## src/rtl/speed_meter.sv

```systemverilog
// rtl/speed_meter.sv - gated edge-rate meter that decodes the measured rate into a 2-bit speed mode
// Define SPEED_METER_HYST_EN to require two consecutive windows of a new class before mode moves.
module speed_meter #(
  parameter int GATE_CYCLES = 100000,
  parameter int CW          = 16,
  parameter int TH_SLOW     = 16,
  parameter int TH_MED      = 800,
  parameter int TH_FAST     = 2400
) (
  input  logic          clk_100mhz,
  input  logic          rst,
  input  logic          sig_in,
  output logic [CW-1:0] count,
  output logic          count_valid,
  output logic [1:0]    mode,
  output logic          mode_changed
);

  localparam int            GW      = $clog2(GATE_CYCLES);
  localparam logic [GW-1:0] G_LAST  = GW'(GATE_CYCLES - 1);
  localparam logic [CW-1:0] ACC_MAX = '1;
  localparam logic [CW-1:0] T_SLOW  = CW'(TH_SLOW);
  localparam logic [CW-1:0] T_MED   = CW'(TH_MED);
  localparam logic [CW-1:0] T_FAST  = CW'(TH_FAST);

  logic          s1, s2, s3;
  logic          rise;
  logic [GW-1:0] gcnt;
  logic          terminal;
  logic [CW-1:0] acc, acc_next;
  logic [1:0]    cls;
  logic [1:0]    mode_nx;
  logic          chg_nx;

  assign rise     = s2 & ~s3;
  assign terminal = (gcnt == G_LAST);

  // acc_next already includes an edge landing on the terminal cycle
  always_comb begin
    acc_next = acc;
    if (rise && acc != ACC_MAX)
      acc_next = acc + 1'b1;
  end

  always_comb begin
    if (acc_next < T_SLOW)
      cls = 2'd0;
    else if (acc_next < T_MED)
      cls = 2'd1;
    else if (acc_next < T_FAST)
      cls = 2'd2;
    else
      cls = 2'd3;
  end

`ifdef SPEED_METER_HYST_EN
  typedef enum logic {STABLE, CAND} state_t;

  state_t     state, state_nx;
  logic [1:0] cand_mode, cand_nx;

  always_ff @(posedge clk_100mhz) begin
    if (rst) begin
      state     <= STABLE;
      cand_mode <= 2'd0;
    end else begin
      state     <= state_nx;
      cand_mode <= cand_nx;
    end
  end

  always_comb begin
    state_nx = state;
    cand_nx  = cand_mode;
    mode_nx  = mode;
    chg_nx   = 1'b0;
    if (terminal) begin
      case (state)
        STABLE: begin
          if (cls != mode) begin
            cand_nx  = cls;
            state_nx = CAND;
          end
        end
        CAND: begin
          if (cls == cand_mode) begin
            mode_nx  = cls;
            chg_nx   = 1'b1;
            state_nx = STABLE;
          end else if (cls == mode) begin
            state_nx = STABLE;
          end else begin
            cand_nx = cls;
          end
        end
        default: state_nx = STABLE;
      endcase
    end
  end
`else
  always_comb begin
    mode_nx = cls;
    chg_nx  = (cls != mode);
  end
`endif

  always_ff @(posedge clk_100mhz) begin
    if (rst) begin
      s1           <= 1'b0;
      s2           <= 1'b0;
      s3           <= 1'b0;
      gcnt         <= '0;
      acc          <= '0;
      count        <= '0;
      count_valid  <= 1'b0;
      mode         <= 2'd0;
      mode_changed <= 1'b0;
    end else begin
      s1           <= sig_in;
      s2           <= s1;
      s3           <= s2;
      count_valid  <= terminal;
      mode_changed <= terminal & chg_nx;
      if (terminal) begin
        gcnt  <= '0;
        acc   <= '0;
        count <= acc_next;
        mode  <= mode_nx;
      end else begin
        gcnt <= gcnt + 1'b1;
        acc  <= acc_next;
      end
    end
  end

endmodule

```

## config.mk

```make
export PLATFORM = ihp-sg13g2
export DESIGN_NAME = speed_meter
export DESIGN_NICKNAME = d
export VERILOG_FILES = /design/src/rtl/speed_meter.sv
export SDC_FILE = /design/constraint.sdc
export NUM_CORES = 1
export LEC_CHECK = 0
export BUFFER_PORTS_ARGS = -buffer_cell sg13g2_buf_1
export CELL_PAD_IN_SITES_DETAIL_PLACEMENT = 1
export CELL_PAD_IN_SITES_GLOBAL_PLACEMENT = 1
export CORE_MARGIN = 24
export CORE_UTILIZATION = 48
export CTS_CLUSTER_DIAMETER = 80
export DETAILED_ROUTE_END_ITERATION = 16
export GPL_TIMING_DRIVEN = 1
export PLACE_DENSITY = 0.82
export SLEW_MARGIN = 20
export SYNTH_ARGS = -nofsm -noshare
export SYNTH_HDL_FRONTEND = slang
export SYNTH_SLANG_ARGS = --single-unit
```

## constraint.sdc

```tcl
create_clock -name clk_100mhz -period 1.7 [get_ports clk_100mhz]
set_clock_uncertainty 0.1 [all_clocks]
set_input_delay 0.34 -clock clk_100mhz [delete_from_list [all_inputs] [get_ports clk_100mhz]]
set_output_delay 0.34 -clock clk_100mhz [all_outputs]
set_load 0.02 [all_outputs]
```

## ihp-sg13g2_excerpts/config.mk

```make
# Some lines of ihp-sg13g2/config.mk
# The design's config.mk overrides what is set with ?=.
export DONT_USE_CELLS += \
sg13g2_lgcp_1 \
sg13g2_sighold \
sg13g2_slgcp_1 \
sg13g2_dfrbp_2
export IO_PLACER_V ?= Metal2
export IO_PLACER_H ?= Metal3
export CORE_MARGIN ?= 17.5
export PLACE_DENSITY ?= 0.65
export MIN_ROUTING_LAYER    ?= Metal2
export MAX_ROUTING_LAYER    ?= Metal5
```

## ihp-sg13g2_excerpts/tech.lef

```lef
# Some lines of ihp-sg13g2/lef/sg13g2_tech.lef
LAYER Metal1
  TYPE ROUTING ;
  DIRECTION HORIZONTAL ;
  PITCH 0.42 ;
  WIDTH 0.16 ;
END Metal1
LAYER Metal2
  TYPE ROUTING ;
  DIRECTION VERTICAL ;
  PITCH 0.48 ;
  WIDTH 0.20 ;
END Metal2
LAYER Metal3
  TYPE ROUTING ;
  DIRECTION HORIZONTAL ;
  PITCH 0.42 ;
  WIDTH 0.20 ;
END Metal3
LAYER Metal4
  TYPE ROUTING ;
  DIRECTION VERTICAL ;
  PITCH 0.48 ;
  WIDTH 0.20 ;
END Metal4
LAYER Metal5
  TYPE ROUTING ;
  DIRECTION HORIZONTAL ;
  PITCH 0.42 ;
  WIDTH 0.20 ;
END Metal5
# Some lines of ihp-sg13g2/lef/sg13g2_stdcell.lef
SITE CoreSite
  CLASS CORE ;
  SIZE 0.48 BY 3.78 ;
END CoreSite
```

## ihp-sg13g2_excerpts/setRC.tcl

```tcl
# Some lines of ihp-sg13g2/setRC.tcl
# Resistance in kohm and capacitance in pF, per um of wire. Final timing uses extracted values instead.
set_layer_rc -layer Metal2 -resistance 2.53519E-03 -capacitance 1.69121E-04
set_layer_rc -layer Metal3 -resistance 1.54329E-03 -capacitance 1.82832E-04
set_layer_rc -layer Metal4 -resistance 6.31424E-04 -capacitance 1.66454E-04
set_layer_rc -layer Metal5 -resistance 6.84051E-04 -capacitance 8.57431E-05
set_wire_rc -signal -resistance 2.07259E-03 -capacitance 1.73072E-04
set_wire_rc -clock -resistance 2.48603E-03 -capacitance 1.44812E-04
```

## ihp-sg13g2_excerpts/cells.lib

```liberty
/* Excerpt of the cell library that the flow read, with its values unchanged. It holds, for a
   selection of cell families, the type with the most total area after synthesis of the first run.
   Some cells of the worst setup path after synthesis of the first run are included. Delay tables
   are given for some arcs of that path, cut to the rows and columns near its slews and loads. Of an
   arc's conditions, only those that set its delay on the path are kept. Further tables are
   examples, with their first few index points only. Everything else is left out. */
/* ihp-sg13g2/lib/sg13g2_stdcell_typ_1p20V_25C.lib */
library (sg13g2_stdcell_typ_1p20V_25C) {
  delay_model : table_lookup;
  capacitive_load_unit (1,pf);
  leakage_power_unit : "1pW";
  time_unit : "1ns";
  voltage_unit : "1V";
  nom_temperature : 25;
  nom_voltage : 1.2;
  operating_conditions (sg13g2_stdcell_typ_1p20V_25C) {
    process : 1;
    temperature : 25;
    voltage : 1.2;
  }
  lu_table_template (TIMING_DELAY_7x7ds1) {
    variable_1 : input_net_transition;
    variable_2 : total_output_net_capacitance;
  }
  power_lut_template (passive_POWER_7x1ds1) {
    variable_1 : input_transition_time;
  }
  cell (sg13g2_a21oi_1) {
    area : 9.072;
    cell_leakage_power : 114.477;
    pin (Y) {
      direction : "output";
      function : "!((A1*A2)+B1)";
    }
    pin (A1) {
      direction : "input";
      capacitance : 0.00301392;
    }
    pin (A2) {
      direction : "input";
      capacitance : 0.00304949;
    }
    pin (B1) {
      direction : "input";
      capacitance : 0.00287829;
    }
  }
  cell (sg13g2_a21oi_2) {
    area : 14.5152;
    pin (Y) {
      direction : "output";
      function : "!((A1*A2)+B1)";
      timing () {
        related_pin : "A2";
        timing_sense : negative_unate;
        timing_type : combinational;
        cell_rise (TIMING_DELAY_7x7ds1) {
          index_1 ("0.0186, 0.0966");
          index_2 ("0.001, 0.0468, 0.078");
          values ( \
            "0.0509954, 0.185723, 0.276053", \
            "0.0785486, 0.218856, 0.309313" \
          );
        }
      }
    }
    pin (A1) {
      direction : "input";
      capacitance : 0.00581304;
    }
    pin (A2) {
      direction : "input";
      capacitance : 0.00608028;
    }
    pin (B1) {
      direction : "input";
      capacitance : 0.00564011;
    }
  }
  cell (sg13g2_dfrbpq_1) {
    area : 48.9888;
    cell_leakage_power : 510.516;
    pin (Q) {
      direction : "output";
      function : "IQ";
      timing () {
        related_pin : "CLK";
        timing_sense : non_unate;
        timing_type : rising_edge;
        cell_rise (TIMING_DELAY_7x7ds1) {
          index_1 ("0.0186, 0.0966, 0.174");
          index_2 ("0.001, 0.0234");
          values ( \
            "0.156312, 0.221556", \
            "0.193883, 0.259702", \
            "0.219552, 0.28525" \
          );
        }
      }
    }
    pin (CLK) {
      direction : "input";
      capacitance : 0.00276968;
      internal_power () {
        rise_power (passive_POWER_7x1ds1) {
          index_1 ("0.0186, 0.0966, 0.174");
          values ( \
            "0.0110468, 0.0106605, 0.0106869" \
          );
        }
      }
    }
    pin (D) {
      direction : "input";
      capacitance : 0.00141962;
    }
    pin (RESET_B) {
      direction : "input";
      capacitance : 0.00508666;
    }
    ff (IQ,IQN) {
      clear : "RESET_B'";
      clocked_on : "CLK";
      next_state : "D";
    }
  }
  cell (sg13g2_nand2_1) {
    area : 7.2576;
    cell_leakage_power : 81.2456;
    pin (Y) {
      direction : "output";
      function : "!(A*B)";
    }
    pin (A) {
      direction : "input";
      capacitance : 0.00288593;
    }
    pin (B) {
      direction : "input";
      capacitance : 0.00297812;
    }
  }
  cell (sg13g2_nand4_1) {
    area : 10.8864;
    pin (Y) {
      direction : "output";
      function : "!(A*B*C*D)";
      timing () {
        related_pin : "D";
        timing_sense : negative_unate;
        timing_type : combinational;
        cell_fall (TIMING_DELAY_7x7ds1) {
          index_1 ("0.0186, 0.0966, 0.174, 0.3294, 0.6408");
          index_2 ("0.001, 0.0234");
          values ( \
            "0.0829563, 0.26089", \
            "0.108794, 0.289985", \
            "0.1265, 0.313436", \
            "0.15249, 0.354015", \
            "0.187634, 0.422377" \
          );
        }
      }
    }
    pin (A) {
      direction : "input";
      capacitance : 0.00287103;
    }
    pin (B) {
      direction : "input";
      capacitance : 0.00301034;
    }
    pin (C) {
      direction : "input";
      capacitance : 0.00302907;
    }
    pin (D) {
      direction : "input";
      capacitance : 0.00299934;
    }
  }
  cell (sg13g2_nor2_1) {
    area : 7.2576;
    cell_leakage_power : 82.9235;
    pin (Y) {
      direction : "output";
      function : "!(A+B)";
    }
    pin (A) {
      direction : "input";
      capacitance : 0.00304068;
    }
    pin (B) {
      direction : "input";
      capacitance : 0.00291906;
    }
  }
  cell (sg13g2_nor4_2) {
    area : 21.7728;
    pin (Y) {
      direction : "output";
      function : "!(A+B+C+D)";
      timing () {
        related_pin : "C";
        timing_sense : negative_unate;
        timing_type : combinational;
        cell_rise (TIMING_DELAY_7x7ds1) {
          index_1 ("0.174, 0.3294, 0.6408");
          index_2 ("0.001, 0.0468");
          values ( \
            "0.13108, 0.416917", \
            "0.153907, 0.466131", \
            "0.184139, 0.555214" \
          );
        }
      }
    }
    pin (A) {
      direction : "input";
      capacitance : 0.00575888;
    }
    pin (B) {
      direction : "input";
      capacitance : 0.00571716;
    }
    pin (C) {
      direction : "input";
      capacitance : 0.00567206;
    }
    pin (D) {
      direction : "input";
      capacitance : 0.00553397;
    }
  }
  cell (sg13g2_xor2_1) {
    area : 14.5152;
    cell_leakage_power : 184.817;
    pin (X) {
      direction : "output";
      function : "(A^B)";
      timing () {
        related_pin : "B";
        timing_sense : positive_unate;
        timing_type : combinational;
        when : "!A";
        cell_fall (TIMING_DELAY_7x7ds1) {
          index_1 ("0.0966, 0.174");
          index_2 ("0.001, 0.0234");
          values ( \
            "0.112178, 0.174534", \
            "0.133433, 0.197358" \
          );
        }
      }
    }
    pin (A) {
      direction : "input";
      capacitance : 0.00574527;
    }
    pin (B) {
      direction : "input";
      capacitance : 0.00513561;
    }
  }
}
```

# Use of the excerpt's cells after synthesis of the first run
# synth_cell_usage
cell,count,area_um2
dfrbpq_1,56,2743.4
nor2_1,39,283.0
xor2_1,19,275.8
nand2_1,31,225.0
a21oi_1,19,172.4
nand4_1,9,98.0
nor4_2,1,21.8
a21oi_2,1,14.5
types not in the excerpt (21),99,1017.9
all cells,274,4851.7

# Slew, load and delay along the worst setup path after synthesis of the first run
# OpenSTA, ideal clock, no wires.
# synth_path_start
kind,reg2reg
launch_clock_arrival_ns,0.0000
# synth_path_arcs
cell,arc,edges,input_slew_ns,output_load_pF,cell_delay_ns
dfrbpq_1,CLK -> Q,rise -> rise,0.0000,0.0214,0.2067
nand4_1,D -> Y,rise -> fall,0.0955,0.0221,0.2791
nor4_2,C -> Y,fall -> rise,0.2716,0.0155,0.2412
nand4_1,D -> Y,rise -> fall,0.2128,0.0050,0.1675
xor2_1,B -> X,fall -> fall,0.1040,0.0088,0.1361
a21oi_2,A2 -> Y,fall -> rise,0.0834,0.0014,0.0751
# synth_capture
arrival_time_ns,1.1057
required_ns,1.4779
setup_slack_ns,0.3722

==> flow_summary.json, run 1 <==
{
  "drcViolationCount": 0,
  "clk_pin_slew_ns": 0.05,
  "synth_top_area_frac": 0.565,
  "irDropWorstVdd_mv": 3.48,
  "yosysTopAreaCell": "dfrbpq_1",
  "post-route-period-util": 0.887,
  "relSlewSlack": 0.893,
  "worstPathCellList": "and2_1 > nand4_1 > nor4_1 > buf_1 > buf_1 > nand2_1 > a21oi_1",
  "dieHeight_um": 149,
  "multi_input_area_sq_mm": 0.00196,
  "drt_pre_antenna_iters": 4,
  "grt_usage": 0.0530,
  "critPathBufInv": 2,
  "finalWeightedCongestion": 0.485,
  "dieArea_sq_mm": 0.0221,
  "grt_pass1_vias": 2177,
  "p_seq_frac": 0.781,
  "cts.sink_count": 56,
  "internal-power_mw": 1.99,
  "finalPower_mw": 2.29,
  "slowest_delay_ns": 0.21,
  "crit_family": "simple AND/OR/NAND/NOR gates",
  "ys_seq_area_frac": 0.565,
  "required_ns": 1.71,
  "htree_levels": 3,
  "power_leakage_nw": 227,
  "nets": 372,
  "syn_inst": 274,
  "hold_viol": 0,
  "via_count": 2002,
  "syn_area_per_cell_sq_um": 17.7,
  "clk_latency_ns": 0.24,
  "grt_overflow": 0,
  "grt_pass1_wl_mm": 13.2,
  "place_inst": 358,
  "drt_iter0_drc": 92,
  "clockRootBuffer": "buf_4",
  "tapcell.inserted": 0,
  "whs_path_depth": 2,
  "grt_max_degree": 9,
  "syn_area_sq_mm": 0.00485,
  "place_hpwl_mm": 6.32,
  "pwr_density_cell_mw_per_mm2": 412,
  "crit_fanout": 8,
  "layout-drive-gt1-share": 0.0354,
  "regArea_sq_mm": 0.00274,
  "clockBufferDepth": 2,
  "antenna_found_initial": 0,
  "yosysUniqueCellTypes": 29,
  "combPwrFrac": 0.019,
  "cap_viol_max_count": 0,
  "wl_mm": 7.81,
  "worst_slack_ns": 0.192,
  "switching_power_uw": 303,
  "setup_viol": 0,
  "core_sq_mm": 0.00948,
  "cp_num_cells": 7,
  "area_growth_pct": 14.8,
  "fp.dieW_um": 149,
  "pin_count": 23,
  "drv_fanout": 0,
  "critPathArrivalTime_ns": 1.52,
  "rows": 25,
  "crit_type": "flip-flop to flip-flop",
  "cts_hold_buf": 0,
  "ys_ff_latch": 56,
  "ant_nets": 0,
  "final.setup.tns_ns": 0,
  "yosys-top-cells-area": "dfrbpq_1, nor2_1, xor2_1, nand2_1, xnor2_1",
  "cpMaxStageDelayCell": "dfrbpq_1",
  "ys.flop_type": "dfrbpq_1",
  "min_period_ns": 1.51,
  "rsz0062_at_grt": "no",
  "fillers": 648,
  "timing.fmax_mhz": 663,
  "cts_setup_buffers": 0,
  "p_sw_frac": 0.132,
  "worst-r2r-setup-slack_ns": 0.19,
  "crit_top_cell": "buf_1",
  "r2r.worst_path.cells": 7,
  "clockPowerShare": 0.200,
  "layout.cells.non_filler": 367,
  "start_kind": "flip-flop",
  "vias_per_cell": 5.46,
  "yosys_warnings": 1,
  "cts_buffers": 9,
  "start_util": 0.512,
  "cts_tree": "done",
  "hp-class": "primary input to flip-flop",
  "drv_slew": 0,
  "cts_resized": 0,
  "n_antenna_cell": 0,
  "wire_per_inst_um": 21.3,
  "worstMarginPinSlew_ns": 0.267,
  "endpoint_kind": "flip-flop",
  "pre_cts_slack_ns": 0.196,
  "outcome": "finished clean",
  "place.port_buffers": 22
}
## layer usage
layer	vias up	wire, um	GRT usage
Metal1	1097	-	-
Metal2	880	4150	0.133
Metal3	23	3600	0.0844
Metal4	2	64	0
Metal5	-	5	0
## per-stage QoR
stage	area, sq um	utilization	hold WS [ns]
2_1_floorplan	5250	-	0.146
3_3_place_gp	5440	0.574	0.152
3_5_place_dp	5440	0.574	0.150
4_1_cts	5570	0.587	0.139
5_1_grt	5570	0.587	0.135
6_report	5570	0.587	0.148
## logic make-up (layout without fill, tap and decap cells)
group                     after synthesis  count (layout)  synth area share
DFF                                    56              56             0.565
buffers and inverters                  17              55            0.0284
and+or+nand+nor                       136             136             0.246
other                                   1              56           0.00150
AOI/OAI and AO/OA                      33              33            0.0654
xor gates and xnor gates               31              31            0.0927
## cells in the mapped netlist, drive strengths merged (3+ instances only)
library cell / instances
nor2: 39
a21oi: 20
xnor2: 12
and2: 6
o21ai: 10
dfrbpq: 56
nand2b: 3
nand4: 9
and3: 3
inv: 6
nor4: 5
nand2: 31
xor2: 19
buf: 11
or4: 4
nor2b: 11
or2: 4
nand3: 10
nor3: 7
## state kept, by name, summed over array words and instances (netlist names)
| signal | cells |
|---|---|
| mode_changed | 1 |
| acc | 16 |
| gcnt | 17 |
| mode | 2 |
| count | 16 |
| s2 | 1 |
| s1 | 1 |
| s3 | 1 |
| count_valid | 1 |
## power by group through the flow
stage / clock, mW / combinational [mW] / sequential (mW)
2_1_floorplan: 0 / 0.0320 / 1.82
3_3_place_gp: 0 / 0.0412 / 1.82
3_5_place_dp: 0 / 0.0411 / 1.82
4_1_cts: 0.481 / 0.0413 / 1.79
5_1_grt: 0.529 / 0.0515 / 1.79
6_report: 0.459 / 0.0430 / 1.79
## cell usage in the layout, fill, tap and decap left out, drive strengths merged
cell type / instances
and4: 2
xor2: 19
dfrbpq: 56
a221oi: 1
and2: 6
or3: 1
o21ai: 10
nor4: 5
nor2b: 11
nor3: 7
xnor2: 12
nand3: 10
inv: 6
buf: 49
and3: 3
nor2: 39
a21oi: 20
nand4: 9
or4: 4
tiehi: 56
or2: 4
nand3b: 1
nand2b: 3
nand2: 31
a21o: 2
## layout make-up
| type | instances | area share |
|---|---|---|
| clock buffer | 9 | 0.0235 |
| inverter | 6 | 0.00587 |
| tie | 56 | 0.0730 |
| timing repair buffer | 40 | 0.0525 |
| sequential | 56 | 0.493 |
| multi-input combinational | 200 | 0.353 |
## worst paths after layout
kind / start / to
min reg2reg: s1 / s2
min: sig_in / s1
max reg2reg: gcnt[9] / count[5]
max: gcnt[9] / count[5]
No activity file was read; power rests on OpenSTA's default activity.
==> inputs of run 2 (changes only) <==
Settings changed: CORE_MARGIN 24 to 20, CORE_UTILIZATION 48 to 40, PLACE_DENSITY 0.82 to 0.7, REMOVE_ABC_BUFFERS from default to 1.
==> flow_summary.json, run 2 (synthesis results as in run 1) <==
{
  "r2r.worst_path.cells": 7,
  "drt_iter0_drc": 85,
  "critPathArrivalTime_ns": 1.55,
  "drv_slew": 0,
  "place_inst": 359,
  "start_util": 0.417,
  "fillers": 801,
  "dieArea_sq_mm": 0.0225,
  "clockBufferDepth": 2,
  "combPwrFrac": 0.021,
  "crit_fanout": 7,
  "area_growth_pct": 16.0,
  "tapcell.inserted": 0,
  "drcViolationCount": 0,
  "p_seq_frac": 0.774,
  "pre_cts_slack_ns": 0.182,
  "outcome": "finished clean",
  "hp-class": "primary input to flip-flop",
  "cts_resized": 0,
  "cts_buffers": 9,
  "internal-power_mw": 2.00,
  "regArea_sq_mm": 0.00274,
  "endpoint_kind": "flip-flop",
  "rsz0062_at_grt": "no",
  "timing.fmax_mhz": 653,
  "clockPowerShare": 0.205,
  "setup_viol": 0,
  "largest-register": "gcnt",
  "grt_usage": 0.0498,
  "grt_overflow": 0,
  "switching_power_uw": 317,
  "irDropWorstVdd_mv": 2.70,
  "grt_max_degree": 9,
  "place_area_sq_mm": 0.00550,
  "layout-drive-gt1-share": 0.0462,
  "cts_setup_buffers": 0,
  "p_sw_frac": 0.137,
  "holdWs_ns": 0.150,
  "finalPower_mw": 2.31,
  "largest_reg_flops": 17,
  "drt_pre_antenna_iters": 4,
  "finalWeightedCongestion": 0.473,
  "stdcell_area_sq_mm": 0.00563,
  "cts_tree": "done",
  "pin_count": 23,
  "mostFrequentLayoutCells": "dfrbpq_1, tiehi, nor2_1",
  "pwr_density_cell_mw_per_mm2": 411,
  "clk_pin_slew_ns": 0.05,
  "r2r-start": "gcnt[0]",
  "worstMarginPinSlew_ns": 0.305,
  "core_sq_mm": 0.0116,
  "via_count": 1988,
  "clockRootBuffer": "buf_4",
  "fp.dieW_um": 150,
  "final.setup.tns_ns": 0,
  "vias_per_cell": 5.40,
  "wire_per_inst_um": 21.3,
  "min_to": "s1",
  "min_from": "sig_in",
  "clk_latency_ns": 0.24,
  "dieHeight_um": 150,
  "rows": 28,
  "cap_viol_max_count": 0,
  "largestRegisters": "gcnt (17), acc (16), count (16)",
  "multi_input_area_sq_mm": 0.00196,
  "cts.sink_count": 56,
  "power_leakage_nw": 362,
  "min_period_ns": 1.53,
  "use_metal2": 0.121,
  "htree_levels": 3,
  "reg2reg_to": "gcnt[16]",
  "required_ns": 1.72,
  "grt_pass1_wl_mm": 12.6,
  "ant_nets": 0,
  "nets": 373,
  "crit_type": "flip-flop to flip-flop",
  "antenna_found_initial": 0,
  "grt-busiest-layer": "Metal2",
  "place_hpwl_mm": 6.20,
  "post-route-period-util": 0.900,
  "place.port_buffers": 22,
  "post-route-util": 0.484,
  "wl_mm": 7.82,
  "n_antenna_cell": 0,
  "worst-r2r-setup-slack_ns": 0.17,
  "grt_use_metal3": 0.0829,
  "cts_hold_buf": 0,
  "drv_fanout": 0,
  "hold_viol": 0,
  "whs_path_depth": 2,
  "grt_use_metal4": 0,
  "relSlewSlack": 0.878,
  "start_kind": "flip-flop",
  "layout.cells.non_filler": 368,
  "grt_pass1_vias": 2127,
  "worst_slack_ns": 0.169
}
==> run 2: changes by cell type in the layout (fill, tap and decap cells not counted), sizes merged <==
| cell | change |
|---|---|
| buf | +1 |
==> run 2: worst max-delay path by stage <==
stage	start	cells past startpoint	end
2_1_floorplan	gcnt[9]	6	mode[0]
3_3_place_gp	gcnt[0]	7	gcnt[16]
3_5_place_dp	gcnt[0]	7	gcnt[16]
4_1_cts	gcnt[0]	7	gcnt[16]
5_1_grt	gcnt[0]	7	gcnt[16]
6_report	gcnt[0]	7	gcnt[16]
==> run 2: power groups by stage <==
stage / clock network (mW) / logic, mW / registers, mW
floorplan: 0 / 0.0268 / 1.82
global placement: 0 / 0.0481 / 1.82
detailed placement: 0 / 0.0479 / 1.82
finish: 0.474 / 0.0491 / 1.79
global route: 0.537 / 0.0560 / 1.79
CTS: 0.493 / 0.0481 / 1.79
==> run 2: critical path, cell delays in order (launching register included) <==
cell	delay (ns)
dfrbpq_1	0.24
and4_1	0.19
and2_1	0.17
and4_1	0.22
buf_1	0.16
nand4_1	0.15
xor2_1	0.12
nor2_1	0.05
==> run 2: area by class of cell <==
| type | instances | share of cell area |
|---|---|---|
| tie cells | 56 | 0.0722 |
| clock buffers | 9 | 0.0232 |
| repair buffers | 41 | 0.0622 |
| inverters | 6 | 0.00580 |
| flip-flops and latches | 56 | 0.488 |
| multi-input cells | 200 | 0.349 |
==> run 2: per-layer routing <==
layer	vias up	routed length, um	part of all wire
Metal1	1097	-	-
Metal2	879	4140	0.53
Metal3	12	3610	0.46
Metal4	0	62	0.0079
Metal5	-	0	0
==> inputs of run 3 (changes only) <==
Settings changed: CORE_ASPECT_RATIO from default to 1.75.
==> flow_summary.json, run 3 (synthesis results as in run 1) <==
{
  "layout-drive-gt1-share": 0.0377,
  "mostFrequentLayoutCells": "dfrbpq_1, tiehi, buf_1",
  "wire_per_inst_um": 22.5,
  "final.setup.tns_ns": 0,
  "nets": 376,
  "rsz0062_at_grt": "no",
  "drt_pre_antenna_iters": 4,
  "wl_mm": 8.36,
  "n_antenna_cell": 0,
  "pwr_density_cell_mw_per_mm2": 448,
  "grt_max_degree": 9,
  "core_sq_mm": 0.0116,
  "grt_pass1_vias": 2004,
  "cpMaxStageDelayCell": "nand4_1",
  "grt_pass1_wl_mm": 13.3,
  "worstMarginPinSlew_ns": 0.376,
  "clockRootBuffer": "buf_8",
  "finalWeightedCongestion": 0.502,
  "fillers": 818,
  "dieHeight_um": 186,
  "metal4_length_um": 98,
  "drv_fanout": 0,
  "grt_use_metal4": 0,
  "place.port_buffers": 22,
  "grt_use_metal3": 0.0596,
  "place_area_sq_mm": 0.00547,
  "min_period_ns": 1.53,
  "stdcell_area_sq_mm": 0.00568,
  "slowest_delay_ns": 0.21,
  "largest-register": "gcnt",
  "use_metal2": 0.175,
  "place_hpwl_mm": 6.72,
  "relSlewSlack": 0.850,
  "largest_reg_flops": 17,
  "cts_tree": "done",
  "fp.dieW_um": 123,
  "multi_input_area_sq_mm": 0.00196,
  "power_leakage_nw": 354,
  "clk_latency_ns": 0.18,
  "cts.sink_count": 56,
  "hp-class": "flip-flop to flip-flop",
  "wl_metal2_mm": 5.58,
  "htree_levels": 3,
  "timing.fmax_mhz": 652,
  "cts_hold_buf": 0,
  "largestRegisters": "gcnt (17), acc (16), count (16)",
  "start_kind": "flip-flop",
  "hold_viol": 0,
  "clk_pin_slew_ns": 0.03,
  "setup_viol": 0,
  "cts_resized": 0,
  "worstPathCellList": "and2_1 > nand4_1 > nor4_1 > buf_2 > buf_1 > nand2_1 > a21oi_1",
  "grt_overflow": 0,
  "required_ns": 1.65,
  "crit_fanout": 8,
  "via_count": 1988,
  "regArea_sq_mm": 0.00274,
  "worst-r2r-setup-slack_ns": 0.17,
  "place_inst": 362,
  "cts_setup_buffers": 0,
  "drt_iter0_drc": 82,
  "critPathArrivalTime_ns": 1.48,
  "grt-busiest-layer": "Metal2",
  "area_growth_pct": 17.1,
  "clockBufferDepth": 2,
  "ant_nets": 0,
  "antenna_found_initial": 0,
  "irDropWorstVdd_mv": 2.29,
  "grt_usage": 0.0544,
  "pin_count": 23,
  "endpoint_kind": "flip-flop",
  "layout.cells.non_filler": 371,
  "cap_viol_max_count": 0,
  "start_util": 0.418,
  "drcViolationCount": 0,
  "cts_buffers": 9,
  "tapcell.inserted": 0,
  "drv_slew": 0,
  "metal3_length_mm": 2.68,
  "crit_type": "flip-flop to flip-flop",
  "post-route-period-util": 0.903,
  "outcome": "finished clean",
  "vias_per_cell": 5.36,
  "dieArea_sq_mm": 0.0229,
  "rows": 37
}
## run 3: layout make-up
type                    count  area share
inverters                   6     0.00575
repair buffers             44      0.0569
flip-flops and latches     56       0.483
multi-input cells         200       0.346
tie cells                  56      0.0715
clock buffers               9      0.0374
## run 3: path summary, 6_finish.rpt
kind	cells past startpoint	startpoint	end
max	7	gcnt[9]	count[11]
min	1	s1	s2
min reg2reg	1	s1	s2
max reg2reg	7	gcnt[9]	count[11]
## run 3: metrics by stage
step	utilization	power [mW]	hold slack (ns)	worst slack (ns)
after floorplan	-	1.84	0.143	-0.300
after global routing	0.489	2.62	0.170	0.00647
final	0.489	2.55	0.163	0.165
after CTS	0.489	2.57	0.165	0.132
after global placement	0.471	1.86	0.150	0.178
after detailed placement	0.471	1.86	0.154	0.152
## run 3: power by group
part           switching, mW  internal [mW]
sequential           0.00494           1.79
combinational         0.0354         0.0107
clock                  0.311          0.390
## run 3: critical path, delay by kind of cell (launching register included)
| family | cells | cell delay, ns |
|---|---|---|
| DFF | 1 | 0.20 |
| and+or+nand+nor | 4 | 0.63 |
| AOI/OAI and AO/OA | 1 | 0.09 |
| buffers and inverters | 2 | 0.38 |
## run 3: routing by layer
metal,vias to the layer above,share of wire
Metal5,-,0
Metal4,0,0.012
Metal3,17,0.32
Metal2,864,0.67
Metal1,1107,-
